===== config.mk =====
export PLATFORM = asap7
export DESIGN_NAME = res_station_bank_flat
export DESIGN_NICKNAME = d
export VERILOG_FILES = /design/src/rtl/res_station_bank_pkg.sv /design/src/rtl/res_station_bank_if.sv /design/src/rtl/res_station_bank_entry.sv /design/src/rtl/res_station_bank.sv /design/src/flat_wrapper.sv
export SDC_FILE = /design/constraint.sdc
export NUM_CORES = 1
export LEC_CHECK = 0
export BUFFER_PORTS_ARGS = -buffer_cell BUFx4_ASAP7_75t_R
export CAP_MARGIN = 0
export CORE_MARGIN = 2.5
export CORE_UTILIZATION = 61
export CORNER = BC
export CTS_CLUSTER_DIAMETER = 40
export CTS_CLUSTER_SIZE = 10
export DETAILED_ROUTE_END_ITERATION = 10
export PLACE_DENSITY = 0.92
export SETUP_SLACK_MARGIN = 30.0
export SLEW_MARGIN = 25
export SYNTH_ARGS = -nofsm -noshare
export SYNTH_HDL_FRONTEND = slang
export SYNTH_SLANG_ARGS = --single-unit

===== constraint.sdc =====
# times in ps, capacitances in fF
create_clock -name Clock -period 320 [get_ports Clock]
set_input_delay 16 -clock Clock [delete_from_list [all_inputs] [get_ports Clock]]
set_output_delay 16 -clock Clock [all_outputs]
set_load 2 [all_outputs]

===== src/rtl/res_station_bank_pkg.sv =====
`default_nettype none
// ============================================================================
//  Module   : res_station_pkg
//  Brief    : Shared types and constants for the reservation-station bank.
//  Revision : 1.0 - initial release
// ============================================================================
package res_station_pkg;

    typedef logic [1:0] rs_state_t;

    localparam rs_state_t c_st_free  = 2'd0;
    localparam rs_state_t c_st_wait  = 2'd1;
    localparam rs_state_t c_st_ready = 2'd2;
    localparam rs_state_t c_st_exec  = 2'd3;

    localparam int          c_tag_none = 0;
    localparam logic [15:0] c_noval    = 16'hFFF0;

    // Slot record at the default 16-bit data / 3-bit tag / 3-bit opcode widths.
    typedef struct packed {
        logic [2:0]  opcode;
        logic [15:0] vj;
        logic [15:0] vk;
        logic [2:0]  qj;
        logic [2:0]  qk;
        rs_state_t   state;
    } rs_entry_t;

endpackage
`default_nettype wire


===== src/rtl/res_station_bank_if.sv =====
`default_nettype none
// ============================================================================
//  Module   : res_station_bank_if
//  Brief    : Issue, CDB, dispatch and status signals of the station bank.
//  Revision : 1.0 - initial release
// ============================================================================
interface res_station_bank_if #(
    parameter int DATA_W  = 16,
    parameter int TAG_W   = 3,
    parameter int OP_W    = 3,
    parameter int ENTRIES = 4
);
    localparam int c_CNT_W = $clog2(ENTRIES + 1);

    logic                Issue_valid;
    logic                Issue_ready;
    logic [OP_W-1:0]     Issue_opcode;
    logic [DATA_W-1:0]   Issue_vj;
    logic [DATA_W-1:0]   Issue_vk;
    logic [TAG_W-1:0]    Issue_qj;
    logic [TAG_W-1:0]    Issue_qk;
    logic [TAG_W-1:0]    Issue_tag;
    logic                Cdb_valid;
    logic [TAG_W-1:0]    Cdb_tag;
    logic [DATA_W-1:0]   Cdb_value;
    logic                Disp_valid;
    logic                Disp_ready;
    logic [OP_W-1:0]     Disp_opcode;
    logic [DATA_W-1:0]   Disp_vj;
    logic [DATA_W-1:0]   Disp_vk;
    logic [TAG_W-1:0]    Disp_tag;
    logic [ENTRIES-1:0]  Busy_vec;
    logic [c_CNT_W-1:0]  Count;

    modport slave (
        input  Issue_valid, Issue_opcode, Issue_vj, Issue_vk, Issue_qj, Issue_qk,
        input  Cdb_valid, Cdb_tag, Cdb_value, Disp_ready,
        output Issue_ready, Issue_tag, Disp_valid, Disp_opcode, Disp_vj, Disp_vk,
        output Disp_tag, Busy_vec, Count
    );

    modport master (
        output Issue_valid, Issue_opcode, Issue_vj, Issue_vk, Issue_qj, Issue_qk,
        output Cdb_valid, Cdb_tag, Cdb_value, Disp_ready,
        input  Issue_ready, Issue_tag, Disp_valid, Disp_opcode, Disp_vj, Disp_vk,
        input  Disp_tag, Busy_vec, Count
    );

endinterface
`default_nettype wire


===== src/rtl/res_station_bank_entry.sv =====
`default_nettype none
// ============================================================================
//  Module   : rs_entry
//  Brief    : One reservation slot: FREE/WAIT/READY/EXEC FSM with CDB capture.
//  Revision : 1.0 - initial release
// ============================================================================
module rs_entry
    import res_station_pkg::*;
#(
    parameter int                DATA_W = 16,
    parameter int                TAG_W  = 3,
    parameter int                OP_W   = 3,
    parameter logic [TAG_W-1:0]  MY_TAG = 1,
    parameter logic [DATA_W-1:0] NOVAL  = '1
) (
    input  wire logic              Clock,
    input  wire logic              Reset,
    input  wire logic              i_alloc,
    input  wire logic [OP_W-1:0]   i_opcode,
    input  wire logic [DATA_W-1:0] i_vj,
    input  wire logic [DATA_W-1:0] i_vk,
    input  wire logic [TAG_W-1:0]  i_qj,
    input  wire logic [TAG_W-1:0]  i_qk,
    input  wire logic              i_cdb_valid,
    input  wire logic [TAG_W-1:0]  i_cdb_tag,
    input  wire logic [DATA_W-1:0] i_cdb_value,
    input  wire logic              i_dispatch,
    output rs_state_t              o_state,
    output logic [OP_W-1:0]        o_opcode,
    output logic [DATA_W-1:0]      o_vj,
    output logic [DATA_W-1:0]      o_vk,
    output logic                   o_complete
);
    rs_state_t         r_state;
    logic [OP_W-1:0]   r_opcode;
    logic [DATA_W-1:0] r_vj, r_vk;
    logic [TAG_W-1:0]  r_qj, r_qk;

    logic              w_cdb_live, w_is_free, w_hit_j, w_hit_k, w_ops_ok;
    logic [TAG_W-1:0]  w_qj_src, w_qk_src, w_qj_nxt, w_qk_nxt;
    logic [DATA_W-1:0] w_vj_src, w_vk_src, w_vj_nxt, w_vk_nxt;

    assign w_cdb_live = i_cdb_valid && (i_cdb_tag != TAG_W'(c_tag_none));
    assign w_is_free  = (r_state == c_st_free);

    // A free slot feeds the issuing operands through the same capture path,
    // which gives the issue/CDB bypass for free.
    assign w_qj_src = w_is_free ? i_qj : r_qj;
    assign w_qk_src = w_is_free ? i_qk : r_qk;
    assign w_vj_src = w_is_free ? ((i_qj == '0) ? i_vj : NOVAL) : r_vj;
    assign w_vk_src = w_is_free ? ((i_qk == '0) ? i_vk : NOVAL) : r_vk;

    assign w_hit_j  = w_cdb_live && (w_qj_src == i_cdb_tag);
    assign w_hit_k  = w_cdb_live && (w_qk_src == i_cdb_tag);
    assign w_qj_nxt = w_hit_j ? '0 : w_qj_src;
    assign w_qk_nxt = w_hit_k ? '0 : w_qk_src;
    assign w_vj_nxt = w_hit_j ? i_cdb_value : w_vj_src;
    assign w_vk_nxt = w_hit_k ? i_cdb_value : w_vk_src;
    assign w_ops_ok = (w_qj_nxt == '0) && (w_qk_nxt == '0);

    assign o_complete = (r_state == c_st_exec) && w_cdb_live && (i_cdb_tag == MY_TAG);

    always_ff @(posedge Clock) begin
        if (!Reset) begin
            r_state  <= c_st_free;
            r_opcode <= '0;
            r_vj     <= NOVAL;
            r_vk     <= NOVAL;
            r_qj     <= '0;
            r_qk     <= '0;
        end else begin
            case (r_state)
                c_st_free: if (i_alloc) begin
                    r_opcode <= i_opcode;
                    r_vj     <= w_vj_nxt;
                    r_vk     <= w_vk_nxt;
                    r_qj     <= w_qj_nxt;
                    r_qk     <= w_qk_nxt;
                    r_state  <= w_ops_ok ? c_st_ready : c_st_wait;
                end
                c_st_wait: begin
                    r_vj <= w_vj_nxt;
                    r_vk <= w_vk_nxt;
                    r_qj <= w_qj_nxt;
                    r_qk <= w_qk_nxt;
                    if (w_ops_ok) r_state <= c_st_ready;
                end
                c_st_ready: if (i_dispatch) r_state <= c_st_exec;
                c_st_exec:  if (o_complete) r_state <= c_st_free;
                default:    r_state <= c_st_free;
            endcase
        end
    end

    assign o_state  = r_state;
    assign o_opcode = r_opcode;
    assign o_vj     = r_vj;
    assign o_vk     = r_vk;

endmodule
`default_nettype wire


===== src/rtl/res_station_bank.sv =====
`default_nettype none
// ============================================================================
//  Module   : res_station_bank
//  Brief    : Multi-entry Tomasulo reservation station feeding one FU.
//             Define RS_AGE_ORDER_EN for oldest-first dispatch.
//  Revision : 1.0 - initial release
// ============================================================================
module res_station_bank
    import res_station_pkg::*;
#(
    parameter int          DATA_W   = 16,
    parameter int          TAG_W    = 3,
    parameter int          OP_W     = 3,
    parameter int          ENTRIES  = 4,
    parameter int          BASE_TAG = 1,
    parameter logic [15:0] NOVAL    = c_noval
) (
    input wire logic          Clock,
    input wire logic          Reset,
    res_station_bank_if.slave bus
);
    localparam int c_IDX_W = (ENTRIES > 1) ? $clog2(ENTRIES) : 1;
    localparam int c_CNT_W = $clog2(ENTRIES + 1);

    rs_state_t          w_state [ENTRIES];
    logic [OP_W-1:0]    w_op    [ENTRIES];
    logic [DATA_W-1:0]  w_vj    [ENTRIES];
    logic [DATA_W-1:0]  w_vk    [ENTRIES];
    logic [ENTRIES-1:0] w_free, w_ready, w_complete, w_alloc, w_dispatch;
    logic [c_IDX_W-1:0] w_alloc_idx, w_disp_idx;
    logic               w_any_free, w_issue_fire, w_disp_valid, w_disp_fire;
    logic [c_CNT_W-1:0] r_count;

    for (genvar gi = 0; gi < ENTRIES; gi++) begin : g_entry
        rs_entry #(
            .DATA_W (DATA_W),
            .TAG_W  (TAG_W),
            .OP_W   (OP_W),
            .MY_TAG (TAG_W'(BASE_TAG + gi)),
            .NOVAL  (DATA_W'(NOVAL))
        ) u_entry (
            .Clock       (Clock),
            .Reset       (Reset),
            .i_alloc     (w_alloc[gi]),
            .i_opcode    (bus.Issue_opcode),
            .i_vj        (bus.Issue_vj),
            .i_vk        (bus.Issue_vk),
            .i_qj        (bus.Issue_qj),
            .i_qk        (bus.Issue_qk),
            .i_cdb_valid (bus.Cdb_valid),
            .i_cdb_tag   (bus.Cdb_tag),
            .i_cdb_value (bus.Cdb_value),
            .i_dispatch  (w_dispatch[gi]),
            .o_state     (w_state[gi]),
            .o_opcode    (w_op[gi]),
            .o_vj        (w_vj[gi]),
            .o_vk        (w_vk[gi]),
            .o_complete  (w_complete[gi])
        );
        assign w_free[gi]     = (w_state[gi] == c_st_free);
        assign w_ready[gi]    = (w_state[gi] == c_st_ready);
        assign w_dispatch[gi] = w_disp_fire && (w_disp_idx == c_IDX_W'(gi));
    end

    // Downward scan so the lowest free index wins.
    always_comb begin
        w_any_free  = 1'b0;
        w_alloc_idx = '0;
        for (int i = ENTRIES - 1; i >= 0; i--) begin
            if (w_free[i]) begin
                w_any_free  = 1'b1;
                w_alloc_idx = c_IDX_W'(i);
            end
        end
    end

    assign w_issue_fire = bus.Issue_valid && w_any_free;
    assign w_alloc      = w_issue_fire ? (ENTRIES'(1) << w_alloc_idx) : '0;
    assign w_disp_valid = |w_ready;
    assign w_disp_fire  = w_disp_valid && bus.Disp_ready;

`ifdef RS_AGE_ORDER_EN
    // Rank 0 is the oldest occupant; ranks stay dense across frees.
    logic [c_IDX_W-1:0] r_age [ENTRIES];
    logic [c_IDX_W-1:0] w_done_age, w_best_age;
    logic               w_any_done, w_found;

    always_comb begin
        w_any_done = |w_complete;
        w_done_age = '0;
        for (int i = 0; i < ENTRIES; i++) begin
            if (w_complete[i]) w_done_age = r_age[i];
        end
    end

    always_ff @(posedge Clock) begin
        for (int i = 0; i < ENTRIES; i++) begin
            if (!Reset) begin
                r_age[i] <= '0;
            end else if (w_alloc[i]) begin
                r_age[i] <= c_IDX_W'(r_count) - c_IDX_W'(w_any_done);
            end else if (w_any_done && !w_free[i] && (r_age[i] > w_done_age)) begin
                r_age[i] <= r_age[i] - c_IDX_W'(1);
            end
        end
    end

    always_comb begin
        w_disp_idx = '0;
        w_best_age = '0;
        w_found    = 1'b0;
        for (int i = 0; i < ENTRIES; i++) begin
            if (w_ready[i] && (!w_found || (r_age[i] < w_best_age))) begin
                w_disp_idx = c_IDX_W'(i);
                w_best_age = r_age[i];
                w_found    = 1'b1;
            end
        end
    end
`else
    always_comb begin
        w_disp_idx = '0;
        for (int i = ENTRIES - 1; i >= 0; i--) begin
            if (w_ready[i]) w_disp_idx = c_IDX_W'(i);
        end
    end
`endif

    always_ff @(posedge Clock) begin
        if (!Reset) begin
            r_count <= '0;
        end else begin
            r_count <= r_count + c_CNT_W'(w_issue_fire) - c_CNT_W'(|w_complete);
        end
    end

    assign bus.Issue_ready = w_any_free;
    assign bus.Issue_tag   = TAG_W'(BASE_TAG) + TAG_W'(w_alloc_idx);
    assign bus.Disp_valid  = w_disp_valid;
    assign bus.Disp_opcode = w_op[w_disp_idx];
    assign bus.Disp_vj     = w_vj[w_disp_idx];
    assign bus.Disp_vk     = w_vk[w_disp_idx];
    assign bus.Disp_tag    = TAG_W'(BASE_TAG) + TAG_W'(w_disp_idx);
    assign bus.Busy_vec    = ~w_free;
    assign bus.Count       = r_count;

endmodule
`default_nettype wire


===== src/flat_wrapper.sv =====
// flat-port wrapper written by rule: the top's interface ports become plain ports
module res_station_bank_flat import res_station_pkg::*;
#(
    parameter int          DATA_W   = 16,
    parameter int          TAG_W    = 3,
    parameter int          OP_W     = 3,
    parameter int          ENTRIES  = 4,
    parameter int          BASE_TAG = 1,
    parameter logic [15:0] NOVAL    = c_noval
)
  (Clock, Reset, bus_Issue_valid, bus_Issue_opcode, bus_Issue_vj, bus_Issue_vk, bus_Issue_qj, bus_Issue_qk, bus_Cdb_valid, bus_Cdb_tag, bus_Cdb_value, bus_Disp_ready, bus_Issue_ready, bus_Issue_tag, bus_Disp_valid, bus_Disp_opcode, bus_Disp_vj, bus_Disp_vk, bus_Disp_tag, bus_Busy_vec, bus_Count);
  res_station_bank_if #(.DATA_W(DATA_W), .TAG_W(TAG_W), .OP_W(OP_W), .ENTRIES(ENTRIES)) bus_i ();
  input wire logic Clock;
  input wire logic Reset;
  input wire logic [$bits(bus_i.Issue_valid)-1:0] bus_Issue_valid;
  input wire logic [$bits(bus_i.Issue_opcode)-1:0] bus_Issue_opcode;
  input wire logic [$bits(bus_i.Issue_vj)-1:0] bus_Issue_vj;
  input wire logic [$bits(bus_i.Issue_vk)-1:0] bus_Issue_vk;
  input wire logic [$bits(bus_i.Issue_qj)-1:0] bus_Issue_qj;
  input wire logic [$bits(bus_i.Issue_qk)-1:0] bus_Issue_qk;
  input wire logic [$bits(bus_i.Cdb_valid)-1:0] bus_Cdb_valid;
  input wire logic [$bits(bus_i.Cdb_tag)-1:0] bus_Cdb_tag;
  input wire logic [$bits(bus_i.Cdb_value)-1:0] bus_Cdb_value;
  input wire logic [$bits(bus_i.Disp_ready)-1:0] bus_Disp_ready;
  output wire logic [$bits(bus_i.Issue_ready)-1:0] bus_Issue_ready;
  output wire logic [$bits(bus_i.Issue_tag)-1:0] bus_Issue_tag;
  output wire logic [$bits(bus_i.Disp_valid)-1:0] bus_Disp_valid;
  output wire logic [$bits(bus_i.Disp_opcode)-1:0] bus_Disp_opcode;
  output wire logic [$bits(bus_i.Disp_vj)-1:0] bus_Disp_vj;
  output wire logic [$bits(bus_i.Disp_vk)-1:0] bus_Disp_vk;
  output wire logic [$bits(bus_i.Disp_tag)-1:0] bus_Disp_tag;
  output wire logic [$bits(bus_i.Busy_vec)-1:0] bus_Busy_vec;
  output wire logic [$bits(bus_i.Count)-1:0] bus_Count;
  assign bus_i.Issue_valid = bus_Issue_valid;
  assign bus_i.Issue_opcode = bus_Issue_opcode;
  assign bus_i.Issue_vj = bus_Issue_vj;
  assign bus_i.Issue_vk = bus_Issue_vk;
  assign bus_i.Issue_qj = bus_Issue_qj;
  assign bus_i.Issue_qk = bus_Issue_qk;
  assign bus_i.Cdb_valid = bus_Cdb_valid;
  assign bus_i.Cdb_tag = bus_Cdb_tag;
  assign bus_i.Cdb_value = bus_Cdb_value;
  assign bus_i.Disp_ready = bus_Disp_ready;
  assign bus_Issue_ready = bus_i.Issue_ready;
  assign bus_Issue_tag = bus_i.Issue_tag;
  assign bus_Disp_valid = bus_i.Disp_valid;
  assign bus_Disp_opcode = bus_i.Disp_opcode;
  assign bus_Disp_vj = bus_i.Disp_vj;
  assign bus_Disp_vk = bus_i.Disp_vk;
  assign bus_Disp_tag = bus_i.Disp_tag;
  assign bus_Busy_vec = bus_i.Busy_vec;
  assign bus_Count = bus_i.Count;
  res_station_bank #(.DATA_W(DATA_W), .TAG_W(TAG_W), .OP_W(OP_W), .ENTRIES(ENTRIES), .BASE_TAG(BASE_TAG), .NOVAL(NOVAL)) u_core (.Clock(Clock), .Reset(Reset), .bus(bus_i));
endmodule

**After elaboration in Yosys (flattened, before gate mapping)**

Index checks and enable logic that the tools add are counted.

- Bits in registers: 175
- Latch bits: 0
- RAM bits: 0
- ROM bits: 0
- Input port bits: 65
- Output and inout bits: 50
- Word-level logic and storage cells: 249
- Memories kept: 0

- $add $sub $neg: 4
- Multiply operators: 0
- Div/mod/pow operators: 0
- Magnitude comparators: 1
- Equality and inequality tests: 43
- Shift operators: 1
- Mux-type cells: 112
- Bitwise gates (word level): 2
- Reductions and logical operators: 61

Operator list:

| cell | number |
|---|---|
| $mux W16 | 30 |
| $pmux W16 S2 | 8 |
| $mux W3 | 26 |
| $bmux W16 S2 | 2 |
| $mux W2 | 28 |
| $pmux W3 S2 | 8 |
| $pmux W2 S4 | 4 |
| $logic_not A3 Y1 | 10 |
| $ne A2 B2 Y1 const B | 14 |
| $logic_and A1 B1 Y1 | 27 |
| $eq A3 B3 Y1 | 8 |
| $eq A2 B2 Y1 const B | 10 |
| $reduce_and A2 Y1 | 8 |
| $reduce_and A4 Y1 | 4 |
| $eq A2 B1 Y1 const B | 5 |
| $logic_not A2 Y1 | 5 |
| $reduce_bool A2 Y1 | 4 |
| $reduce_or A4 Y1 | 2 |
| $add A1 B2 Y3 const A | 2 |
| $bmux W3 S2 | 1 |
| $eq A3 B2 Y1 const B | 2 |
| $mux W1 | 4 |
| $mux W4 | 1 |
| $ne A2 B1 Y1 const B | 2 |
| 9 further kinds | 9 |

**Logic depth before layout (Yosys ltp)**

Gate-level depths: netlist of the first run.

- Word-level depth: 10
- Mapped depth: 12

**Cells and area by module**

Synthesis of the first run repeated with hierarchy kept, for this count alone.

- Cells, all modules: 1,575
- Area total of the unflattened synthesis: 197.676 um^2

Modules (own cells, without submodules):

| module | instances | cells each | area an instance (um^2) | seq. area each (um^2) |
|---|---|---|---|---|
| rs_entry (u_core.g_entry[3].u_entry) | 1 | 362 | 46.262 | 12.539 |
| rs_entry (u_core.g_entry[2].u_entry) | 1 | 367 | 46.117 | 12.539 |
| rs_entry (u_core.g_entry[0].u_entry) | 1 | 354 | 45.038 | 12.539 |
| rs_entry (u_core.g_entry[1].u_entry) | 1 | 307 | 39.512 | 12.539 |
| res_station_bank | 1 | 185 | 20.747 | 0.875 |

**Worst setup path after synthesis of the first run**

Ideal clock, no wire load.

- Path kind: register -> register
- From: register u_core.g_entry[3].u_entry.r_state[0]
- To: register u_core.r_count[2] (netlist: u_core.bus.Count[2])
- Arrival: 260.2 ps
- Setup slack: 44.8 ps
- Stages on the path, launching flop included: 12
- Path buffers: 2
- Clock period less this slack: 275.2 ps
- Path through: DFFHQNx1 BUFx3 BUFx3 NOR2x1 AND4x1 AO21x1 OR4x1 AO21x1 FAx1 XNOR2x2 XNOR2x2 AND2x2

- Cells in the longest elaborated chain, start to end: 8
- Elaborated cells on any way between the ends: 12
- Those cells by class: add/sub: 2; eq/ne: 1; mux: 4; reduce/logical: 5

RTL lines:

| item | line | source |
|---|---|---|
| start: declaration | res_station_bank_entry.sv:34 | `rs_state_t r_state;` |
| start signal: assignment | res_station_bank_entry.sv:65 | `r_state <= c_st_free;` |
| start signal: assignment | res_station_bank_entry.sv:79 | `r_state <= w_ops_ok ? c_st_ready : c_st_wait;` |
| start signal: assignment | res_station_bank_entry.sv:86 | `if (w_ops_ok) r_state <= c_st_ready;` |
| $logic_not A2 Y1 | res_station_bank.sv:60 | `assign w_free[gi] = (w_state[gi] == c_st_free);` |
| $mux W1 (4 in a row) | res_station_bank.sv:70 | `if (w_free[i]) begin` |
| $logic_and A1 B1 Y1 | res_station_bank.sv:77 | `assign w_issue_fire = bus.Issue_valid && w_any_free;` |
| $add A3 B1 Y3 | res_station_bank.sv:133 | `r_count <= r_count + c_CNT_W'(w_issue_fire) - c_CNT_W'(\|w_complete);` |
| $sub A3 B1 Y3 (*) | res_station_bank.sv:133 |  |
| end signal: assignment | res_station_bank.sv:133 |  |
| end: declaration | res_station_bank.sv:32 | `logic [c_CNT_W-1:0] r_count;` |

Every way passes the cells marked *; elsewhere a longest branch is shown, timed or not.
A chain may end at the register's enable or synchronous reset.

**Worst setup path after layout of the first run**

- From: register u_core.g_entry[2].u_entry.r_state[1]
- To: output port bus_Disp_vj[15]

- Cells in the longest elaborated chain, start to end: 8

RTL lines:

| item | line | source |
|---|---|---|
| start: declaration | res_station_bank_entry.sv:34 |  |
| start signal: assignment | res_station_bank_entry.sv:65 |  |
| start signal: assignment | res_station_bank_entry.sv:79 |  |
| start signal: assignment | res_station_bank_entry.sv:86 |  |
| $eq A2 B2 Y1 | res_station_bank.sv:61 | `assign w_ready[gi] = (w_state[gi] == c_st_ready);` |
| $mux W2 (3 in a row) | res_station_bank.sv:124 | `if (w_ready[i]) w_disp_idx = c_IDX_W'(i);` |
| $not A2 Y3 (implied by the code) | res_station_bank.sv:141 | `assign bus.Disp_vj = w_vj[w_disp_idx];` |
| $bmux W16 S2 | res_station_bank.sv:141 |  |
| $mux W16 (implied by the code) (2 in a row) | res_station_bank.sv:141 |  |
| end: declaration | flat_wrapper.sv:29 | `output wire logic [$bits(bus_i.Disp_vj)-1:0] bus_Disp_vj;` |

Every way passes these cells. The select of a mux whose other input is x is not followed.

==> results.ini, run 1 <==
[clock_tree]
cts_root_buffer=BUFx4
htree_num_levels=4
cts_buffers=17
clock_path_buffers=2
tritoncts=built
clock-sinks=175
clk_latency_ps=66
cts.clk_slew.worst_paths_ps=15

[grt]
grt_use_total_pct=12.0
grtUsagem2_pct=25.7
m3_usage_pct=25.6
grt_pass1_vias=13800
top_usage_layer=M2
grt_start_max_net_pins=62
gr-total-overflow=0
grt_pass1_wl_um=7580
grt_util_m4_pct=3.89

[power_and_ir_drop]
ir_drop_mv=6.36
p_leak_nw=143
power_density_mw_per_mm2=16000
power_mw=3.29

[worst_hold_path]
whs_endpoint=u_core.g_entry[2].u_entry.o_vj[8]$_SDFFE_PN1P_
hp-start=bus_Issue_vj[8]
hold_depth=4
hp-class=input pin to flip-flop

[floorplan]
die_h_um=22.2
die_area_sq_um=493
fp.coreArea_sq_um=292
die_w_um=22.2
pin_count=115
start_util_pct=61.9
rows=63

[outcome]
outcome=finished clean

[setup_path]
ff2ff_setup_slack_ps=28
critPathCaptureType=output port
ff2ff_path_depth=10
critPathKind=flip-flop to output port
r2r_start=u_core.g_entry[3].u_entry.o_state[1]$_SDFFE_PN0P_
required_ps=304
cp-start-kind=flip-flop
path_max_fanout=35
cp.arrival_ps=293
r2r_end=u_core.g_entry[3].u_entry.o_vk[8]$_SDFFE_PN1P_

[route]
drt_iter0_markers=530
num_vias=15900
firstDrtPassIters=4
post-route-drc-count=0
via_per_inst=9.16
routed_wl_um=5280
drtAntennaViolNets=0
wl_per_cell_um=3.03

[synth]
ys.flop_type=DFFHQNx1
synth_top_area_share_pct=28.2
yosysTopAreaCell=DFFHQNx1
synth_nets=1523
ys_types=45
synth-seq-area-share_pct=28.2
synth_area_sq_um=181
syn_inst=1457
yosysWarningCount=1
synthTopCellsByArea=DFFHQNx1 (28%), OA211x2 (9.2%), OA21x2 (5.7%), NAND2x1 (5.2%), AO21x1 (4.7%)
synthTopCellsByCount=DFFHQNx1 (175), OA211x2 (142), INVx1 (118)
ys_seq_elements=175
async_reset_ff_share_pct=0
synth_area_per_cell_sq_um=0.124
synth.most_common_cell=DFFHQNx1

[layout]
nNetsFinal=1667
drive_gt1_share_pct=44.8
fin_area_sq_um=205
diodes=0
syn_to_final_growth_pct=13.6

[placement]
dp_slack_ps=31.3
place_area_sq_um=189
port_buffers=114
gp_congestion=0.599
dp_hpwl_um=3410

[sta]
fin_crit_sh_pct=96.4
fmax_mhz=3240
slew_headroom_pct=60.1
final-setup-viol-count=0
finalSetupTns_ps=0
fin_ws_ps=11.4
hold_viol=0
rsz0062_at_grt=yes
fin_skew_ps=6.04
worst_slew_pin_slew_ps=128
slew_violations=0
min_period_ps=309

[flow_run]
cap_violations=0

-- metrics by stage --
step                      util [%]  instances  hold slack (ps)
after floorplan                  -       1457             27.1
after detailed placement      64.6       1610             39.7
after CTS                     69.1       1717           0.0893
final                         70.3       1740             2.64
after global placement        64.6       1610             40.0
after global routing          70.3       1740             1.42
-- layout by cell type (no fill, tap or decap), drive strengths merged, types with 3 or more instances in the layout --
cell / synthesis / layout
AND2: 37 / 37
AND3: 40 / 40
AND4: 18 / 18
AND5: 3 / 3
AO21: 101 / 102
AO211: 25 / 25
AO22: 28 / 28
AO221: 52 / 52
AO32: 19 / 19
AOI21: 30 / 30
AOI211: 24 / 24
AOI221: 4 / 4
BUF: 135 / 278
DFFHQN: 175 / 175
INV: 121 / 128
NAND2: 108 / 108
NAND3: 23 / 23
NOR2: 53 / 53
NOR3: 7 / 7
OA21: 101 / 105
OA211: 142 / 142
OAI21: 25 / 25
OR2: 87 / 87
OR3: 74 / 74
OR4: 10 / 10
OR5: 3 / 3
XNOR2: 3 / 3
-- sequential cells by signal (all words and copies together), names as in the netlist --
signal and flops:
u_core.g_entry.u_entry.o_opcode 12, u_core.g_entry.u_entry.o_vj 64, u_core.bus.Count 3, u_core.g_entry.u_entry.r_qk 12
u_core.g_entry.u_entry.r_qj 12, u_core.g_entry.u_entry.o_state 8, u_core.g_entry.u_entry.o_vk 64
-- per-layer routing --
metal | part of all wire [%] | vias to the layer above | wire length, um
M7 | 0 | - | 0
M4 | 18 | 205 | 972
M6 | 0.038 | 0 | 2
M2 | 28 | 8422 | 1500
M3 | 49 | 1727 | 2610
M1 | - | 5582 | -
M5 | 3.6 | 2 | 192
-- kinds of logic after synthesis --
group / share of synthesized area, %
AOI/OAI and AO/OA: 37.5
xor gates and xnor gates: 0.266
buffers and inverters: 9.63
adders and majority gates: 0.113
DFF: 28.2
and+or+nand+nor: 24.2
-- power by group --
group | switching (mW) | total, mW | internal, mW
Clock | 0.361 | 0.832 | 0.471
Sequential | 0.0816 | 1.16 | 1.07
Combinational | 0.657 | 1.30 | 0.641
Total | 1.10 | 3.29 | 2.19
-- final cells by class --
type	count	area, sq um
tap	126	3.67
timing repair buffer	255	25.3
fill	1240	86.8
sequential	175	51.1
clock inverter	9	1.34
inverter	121	5.45
clock buffer	23	5.06
multi-input combinational	1031	113
-- worst max path at each step --
stage | start | end | slack, ps | cells after the start
6_report | u_core.g_entry[2].u_entry.o_state[1]$_SDFFE_PN0P_ | bus_Disp_vj[15] | 11 | 8
5_1_grt | u_core.g_entry[2].u_entry.o_state[1]$_SDFFE_PN0P_ | bus_Disp_vj[15] | 10 | 8
4_1_cts | u_core.g_entry[0].u_entry.o_state[0]$_SDFFE_PN0P_ | u_core.g_entry[0].u_entry.o_vj[4]$_SDFFE_PN1P_ | 29 | 8
3_5_place_dp | u_core.g_entry[2].u_entry.o_state[1]$_SDFFE_PN0P_ | bus_Disp_vj[15] | 31 | 9
3_3_place_gp | u_core.g_entry[2].u_entry.o_state[1]$_SDFFE_PN0P_ | bus_Disp_vj[15] | 36 | 9
2_1_floorplan | u_core.g_entry[3].u_entry.o_state[0]$_SDFFE_PN0P_ | u_core.bus.Count[2]$_SDFF_PN0_ | 45 | 11
-- repair_timing --
action | in CTS | in global routing
setup buffers | 18 | 14
pin swaps | 12 | 30
hold buffers | 53 | 0
endpoints found under the hold margin | 94 | 0
setup endpoints to repair | 35 | 118
cloned | 4 | 9
gates resized for setup | 35 | 46
-- critical path, cell delays in order (launching register included) --
cell and delay [ps]:
DFFHQNx2 47, INVx3 14, NAND2x2 8, AND2x2 15
OA21x2 21, BUFx10 21, OA211x2 45, OR2x2 17
BUFx4 19
(Power assumes the default switching activity.)
==> inputs of run 2 (changes only) <==
--- a/config.mk
+++ b/config.mk
@@ -5,6 +5,7 @@
 export SDC_FILE = /design/constraint.sdc
 export NUM_CORES = 1
 export LEC_CHECK = 0
+export ABC_AREA = 1
 export BUFFER_PORTS_ARGS = -buffer_cell BUFx4_ASAP7_75t_R
 export CAP_MARGIN = 0
 export CORE_MARGIN = 2.5
==> results.ini, run 2 <==
[floorplan]
die_area_sq_um=501  ; +1.6%
start_util_pct=62.5  ; +0.68 points
die_w_um=22.4  ; +0.79%
die_h_um=22.4  ; +0.79%
pin_count=115  ; unchanged
rows=63  ; unchanged
fp.coreArea_sq_um=295  ; +0.94%

[synth]
synth_top_area_share_pct=27.7  ; -0.57 points
async_reset_ff_share_pct=0  ; unchanged
synthSimpleGateAreaFrac_pct=26.8  ; +2.6 points
synth-seq-area-share_pct=27.7  ; -0.57 points
ys_types=34  ; -24%
synth_area_per_cell_sq_um=0.111  ; -10%
synth.most_common_cell=INVx1
ys_seq_elements=175  ; unchanged
syn_inst=1658  ; +14%
yosysWarningCount=1  ; unchanged
yosysTopAreaCell=DFFHQNx1
synthXorXnorAreaFrac_pct=0.348  ; +0.082 points
synth_area_sq_um=184  ; +2.0%
synthTopCellsByCount=INVx1 (237), AO21x1 (204), NAND2x1 (202)
synth_nets=1724  ; +13%
synthTopCellsByArea=DFFHQNx1 (28%), AOI21x1 (11%), AO21x1 (9.7%), NAND2x1 (9.6%), NOR2x1 (9.5%)
ys.flop_type=DFFHQNx1
synth_fa_ha_area_share_pct=0.111  ; -0.0023 points
synth_compound_area_share_pct=34.3  ; -3.3 points
synth_comb_area_leader=compound AO/OA/AOI/OAI gates

[route]
drtAntennaViolNets=0  ; unchanged
drt_iter0_markers=225  ; -58%
via_per_inst=7.56  ; -17%
num_vias=14800  ; -7.4%
routed_wl_um=4650  ; -12%
wl_per_cell_um=2.38  ; -21%
firstDrtPassIters=4  ; unchanged
post-route-drc-count=0  ; unchanged

[clock_tree]
clock-sinks=175  ; unchanged
clk_latency_ps=67  ; about the same
tritoncts=built
cts.clk_slew.worst_paths_ps=16  ; about the same
htree_num_levels=4  ; unchanged
clock_path_buffers=2  ; unchanged
cts_root_buffer=BUFx4
cts_buffers=17  ; unchanged

[setup_path]
crit_chain=INVx3 > NAND2x2 > OA21x2 > INVx3 > NAND2x2 > BUFx16f > NOR2x1 > AO21x1 > AO21x1 > BUFx4f
critPathKind=flip-flop to output port
cpLargestDelayFamily=compound AO/OA/AOI/OAI gates
required_ps=304  ; about the same
critPathCaptureType=output port
slowest_stage=DFFHQNx2
cp.arrival_ps=292  ; about the same
slowest_delay_ps=46  ; about the same
path_max_fanout=59  ; +69%
path_buf_inv=4  ; +1
cp-start-kind=flip-flop

[power_and_ir_drop]
clkPwrFrac_pct=24.6  ; -0.7 points
p_seq_share_pct=34.8  ; -0.4 points
power_switching_mw=1.26  ; +15%
ir_drop_mv=7.13  ; +12%
p_leak_nw=142  ; -0.98%
sw_frac_of_total_pct=38.1  ; +4.6 points
pwr-share-comb_pct=40.6  ; +1.1 points
power_mw=3.32  ; +1.1%
internal_power_mw=2.06  ; -5.9%
power_density_mw_per_mm2=15600  ; -2.2%

[sta]
hold_viol=0  ; unchanged
rsz0062_at_grt=yes
final-setup-viol-count=0  ; unchanged
finalSetupTns_ps=0  ; unchanged
fmax_mhz=3240  ; +0.11%
fin_crit_sh_pct=96.3  ; -0.11 points
slew_headroom_pct=39.4  ; -21 points
slew_violations=0  ; unchanged
min_period_ps=308  ; -0.338 ps
worst_slew_pin_slew_ps=194  ; +66.2 ps
fin_skew_ps=5.93  ; -0.114 ps

[layout]
final_util_pct=72.0  ; +1.7 points
fin_area_sq_um=212  ; +3.4%
nNetsFinal=1878  ; +13%
syn_to_final_growth_pct=15.1
nFillCells=1284  ; +3.5%
layout_common_cells=INVx1 (229), AO21x1 (201), NAND2x1 (196)
multi_input_area_sq_um=115  ; +1.2%
diodes=0  ; unchanged
drive_gt1_share_pct=28.9  ; -16 points
seq_area_sq_um=51.1  ; +0.11%
final_common_cell=INVx1

[grt]
grt_start_max_net_pins=62  ; unchanged
grt_use_total_pct=10.6  ; -1.4 points
grt_pass1_wl_um=7010  ; -7.4%
gr-total-overflow=0  ; unchanged
grt_pass1_vias=13500  ; -2.2%

[flow_run]
cap_violations=0  ; unchanged

[placement]
dp_hpwl_um=3140  ; -7.9%
place_area_sq_um=195  ; +3.6%
port_buffers=114  ; unchanged
gp_congestion=0.563  ; -6.0%

[worst_hold_path]
hp-class=input pin to flip-flop

[outcome]
outcome=finished clean

## run 2: worst reg2reg max path, stage by stage, from the launching register on
cell and delay (ps):
DFFHQNx2 47, BUFx3 24, BUFx6f 22, NOR2x1 23, AND3x1 21, INVx1 13, AND2x2 19, NAND3x1 11
AND2x2 21, INVx1 13, AO21x1 21, FAx1 18, XOR2x2 24, NOR2x1 7
## run 2: power groups by stage
| stage | sequential [mW] | clock [mW] | combinational, mW |
|---|---|---|---|
| global route | 1.16 | 0.837 | 1.40 |
| finish | 1.16 | 0.816 | 1.35 |
| detailed placement | 1.19 | 0 | 1.25 |
| floorplan | 1.17 | 0 | 1.06 |
| global placement | 1.19 | 0 | 1.24 |
| CTS | 1.15 | 0.813 | 1.30 |
## run 2: routing by layer
metal  GRT usage, %  vias up  wire length, um
M2             22.9     7815             1470
M5             2.77        0              161
M7                0        -                0
M3             22.7     1157             2380
M4             2.97      148              634
M6                0        0                0
M1                -     5637                -
## run 2: metrics by stage
stage,cells,setup WS [ps],hold WS [ps]
2_1_floorplan,1658,51.4,21.9
3_3_place_gp,1837,30.6,34.8
3_5_place_dp,1837,24.6,35.0
4_1_cts,1922,21.0,0.0798
5_1_grt,1951,9.36,0.0223
6_report,1951,11.8,0.953
## run 2: final cells by class
cell class | count | share of cell area, %
repair buffers | 238 | 11.6
flip-flops and latches | 175 | 24.1
clock buffers | 19 | 1.90
well taps | 126 | 1.73
inverters | 246 | 5.25
multi-input cells | 1134 | 54.1
clock inverters | 13 | 1.33
## run 2: kinds of logic (layout without fill, tap and decap cells)
group | after synthesis | after routing
AOI/OAI and AO/OA | 592 | 592
and+or+nand+nor | 537 | 537
buffers and inverters | 349 | 516
DFF | 175 | 175
xor gates and xnor gates | 4 | 4
adders and majority gates | 1 | 1
## run 2: repair_timing
action | 4_1_cts | 5_1_grt
gates resized for setup | 120 | 35
endpoints found under the setup margin | 73 | 106
pin swaps | 38 | 19
hold endpoints to repair | 37 | 1
gates cloned | 7 | 3
hold buffers | 30 | 1
setup buffers | 16 | 25
## run 2: path summary, 6_finish.rpt
check	start	end	slack [ps]	cells past startpoint
worst max-delay path	u_core.g_entry[1].u_entry.o_state[1]$_SDFFE_PN0P_	bus_Disp_vj[4]	12	10
worst min-delay path	bus_Issue_vj[1]	u_core.g_entry[1].u_entry.o_vj[1]$_SDFFE_PN0P_	1	4
worst max register to register	u_core.g_entry[3].u_entry.o_state[0]$_SDFFE_PN0P_	u_core.bus.Count[2]$_SDFF_PN0_	23	13
worst min register to register	u_core.g_entry[3].u_entry.o_vk[11]$_SDFFE_PN1P_	u_core.g_entry[3].u_entry.o_vk[11]$_SDFFE_PN1P_	35	1
==> inputs of run 3 (changes only) <==
--- a/config.mk
+++ b/config.mk
@@ -5,16 +5,16 @@
 export SDC_FILE = /design/constraint.sdc
 export NUM_CORES = 1
 export LEC_CHECK = 0
-export ABC_AREA = 1
+export ABC_AREA = 0
 export BUFFER_PORTS_ARGS = -buffer_cell BUFx4_ASAP7_75t_R
 export CAP_MARGIN = 0
 export CORE_MARGIN = 2.5
-export CORE_UTILIZATION = 61
+export CORE_UTILIZATION = 37
 export CORNER = BC
 export CTS_CLUSTER_DIAMETER = 40
 export CTS_CLUSTER_SIZE = 10
 export DETAILED_ROUTE_END_ITERATION = 10
-export PLACE_DENSITY = 0.92
+export PLACE_DENSITY = 0.65
 export SETUP_SLACK_MARGIN = 30.0
 export SLEW_MARGIN = 25
 export SYNTH_ARGS = -nofsm -noshare
==> results.ini, run 3 (synthesized netlist as in run 1, its figures left out) <==
[layout]
nNetsFinal=1640  ; -13%
diodes=0  ; unchanged
drive_gt1_share_pct=43.6  ; +15 points
syn_to_final_growth_pct=14.6
final_common_cell=DFFHQNx1
layout_common_cells=DFFHQNx1 (172), OA211x2 (142), INVx1 (114)
stdcell_count=1749  ; -10%

[setup_path]
slowest_stage=DFFHQNx1
required_ps=304  ; about the same
slowest_delay_ps=47  ; about the same
critPathCaptureType=output port
cp.arrival_ps=283  ; -9 ps
ff2ff_setup_slack_ps=36  ; +12 ps
path_max_fanout=8  ; -86%
critPathKind=flip-flop to output port
critical_path.most_common_cell=BUFx6f
crit_chain=INVx1 > AND2x4 > BUFx6f > OA21x2 > BUFx6f > BUFx6f > NAND2x1 > OA211x2 > OR2x2 > BUFx4
ff2ff_path_depth=9  ; -4
r2r_end=u_core.g_entry[0].u_entry.o_vj[10]$_SDFFE_PN1P_
cp-start-kind=flip-flop
r2r_start=u_core.g_entry[0].u_entry.o_state[1]$_SDFFE_PN0P_

[clock_tree]
tritoncts=built
htree_num_levels=4  ; unchanged
cts_buffers=17  ; unchanged
clock-sinks=175  ; unchanged
cts.clk_slew.worst_paths_ps=11  ; -5 ps
clock_path_buffers=2  ; unchanged
clk_latency_ps=62  ; -6 ps
cts_root_buffer=BUFx8

[floorplan]
rows=81  ; +29%
start_util_pct=37.5  ; -25 points
die_area_sq_um=734  ; +47%
fp.coreArea_sq_um=482  ; +63%
die_w_um=27.1  ; +21%
die_h_um=27.1  ; +21%
pin_count=115  ; unchanged

[grt]
gr-total-overflow=0  ; unchanged
grt_pass1_wl_um=8030  ; +15%
grt_use_total_pct=8.76  ; -1.9 points
grt_start_max_net_pins=101  ; +63%
grt_pass1_vias=13200  ; -1.9%

[route]
via_per_inst=8.73  ; +15%
m2Wirelength_um=2000  ; +36%
drt_iter0_markers=493  ; +120%
drtAntennaViolNets=0  ; unchanged
dr_wl_m4_um=733  ; +16%
firstDrtPassIters=5  ; +1
wl_per_cell_um=3.19  ; +34%
num_vias=15300  ; +3.5%
routed_wl_um=5580  ; +20%
wl_m3_um=2660  ; +12%
post-route-drc-count=0  ; unchanged

[sta]
slew_violations=0  ; unchanged
fin_ws_ps=20.7  ; +8.92 ps
final-setup-viol-count=0  ; unchanged
fin_crit_sh_pct=93.5  ; -2.8 points
min_period_ps=299  ; -8.92 ps
hold_ws_ps=5.76  ; +4.80 ps
fmax_mhz=3340  ; +3.0%
finalSetupTns_ps=0  ; unchanged
slew_headroom_pct=54.5  ; +15 points
hold_viol=0  ; unchanged
fin_skew_ps=7.60  ; +1.67 ps
rsz0062_at_grt=yes
worst_slew_pin_slew_ps=146  ; -48.2 ps

[worst_hold_path]
hp-class=input pin to flip-flop
hold_depth=4  ; unchanged
hp-start=bus_Issue_opcode[0]
whs_endpoint=u_core.g_entry[3].u_entry.o_opcode[0]$_SDFFE_PN0P_

[placement]
dp_hpwl_um=3680  ; +17%
gp_congestion=0.577  ; +2.5%
port_buffers=114  ; unchanged
dp_slack_ps=15.0  ; -9.58 ps
dp.cells=1644  ; -11%

[power_and_ir_drop]
ir_drop_mv=9.77  ; +37%
power_density_mw_per_mm2=16600  ; +5.9%
p_leak_nw=146  ; +2.9%
power_mw=3.43  ; +3.3%

[outcome]
outcome=finished clean

[flow_run]
cap_violations=0  ; unchanged

run 3: worst max-delay path: cells and delay by family, from the launching register on:
| family | cells | cell delay [ps] |
|---|---|---|
| AO/OA/AOI/OAI | 2 | 45 |
| flip-flops | 1 | 47 |
| AND/OR/NAND/NOR | 3 | 42 |
| buffers and inverters | 5 | 84 |
run 3: worst max path at each step:
| stage | from | cells past startpoint | end | slack [ps] |
|---|---|---|---|---|
| floorplan | u_core.g_entry[3].u_entry.o_state[0]$_SDFFE_PN0P_ | 11 | u_core.bus.Count[2]$_SDFF_PN0_ | 45 |
| global placement | u_core.g_entry[0].u_entry.o_state[0]$_SDFFE_PN0P_ | 8 | bus_Disp_vj[0] | 15 |
| detailed placement | u_core.g_entry[0].u_entry.o_state[0]$_SDFFE_PN0P_ | 8 | bus_Disp_vj[0] | 15 |
| CTS | u_core.g_entry[3].u_entry.o_state[1]$_SDFFE_PN0P_ | 10 | bus_Disp_vk[14] | 18 |
| global route | u_core.g_entry[3].u_entry.o_state[1]$_SDFFE_PN0P_ | 10 | bus_Disp_vk[14] | 10 |
| finish | u_core.g_entry[3].u_entry.o_state[1]$_SDFFE_PN0P_ | 10 | bus_Disp_vk[14] | 21 |
run 3: layer usage:
metal	track usage (%)	part of all wire (%)	vias to the layer above
M1	-	-	5520
M2	19.5	36	8348
M3	17.7	48	1260
M4	3.34	13	142
M5	1.92	3.3	2
M6	0	0.018	0
M7	0	0	-
run 3: report_power, final:
| part | internal, mW | total, mW | switching [mW] |
|---|---|---|---|
| clock network | 0.599 | 0.988 | 0.390 |
| logic | 0.633 | 1.28 | 0.648 |
| registers | 1.08 | 1.16 | 0.0839 |
run 3: layout make-up:
type                       instances  area, sq um
multi-input combinational       1027          113
fill                            2301          275
clock buffer                      24         6.55
clock inverter                     8         1.21
inverter                         121         5.42
sequential                       175         51.1
timing repair buffer             232         25.0
tap                              162         4.72
run 3: through the flow:
stage               util, %  area (sq um)
floorplan                 -           181
global placement       39.3           190
detailed placement     39.3           190
CTS                    42.8           206
global route           43.0           207
finish                 43.0           207
run 3: what timing repair did:
action,4_1_cts,5_1_grt
hold endpoints to repair,98,0
gates resized for setup,95,7
pin swaps,24,10
setup buffers,17,3
hold buffers,38,0
gates cloned,13,2
endpoints found under the setup margin,36,58
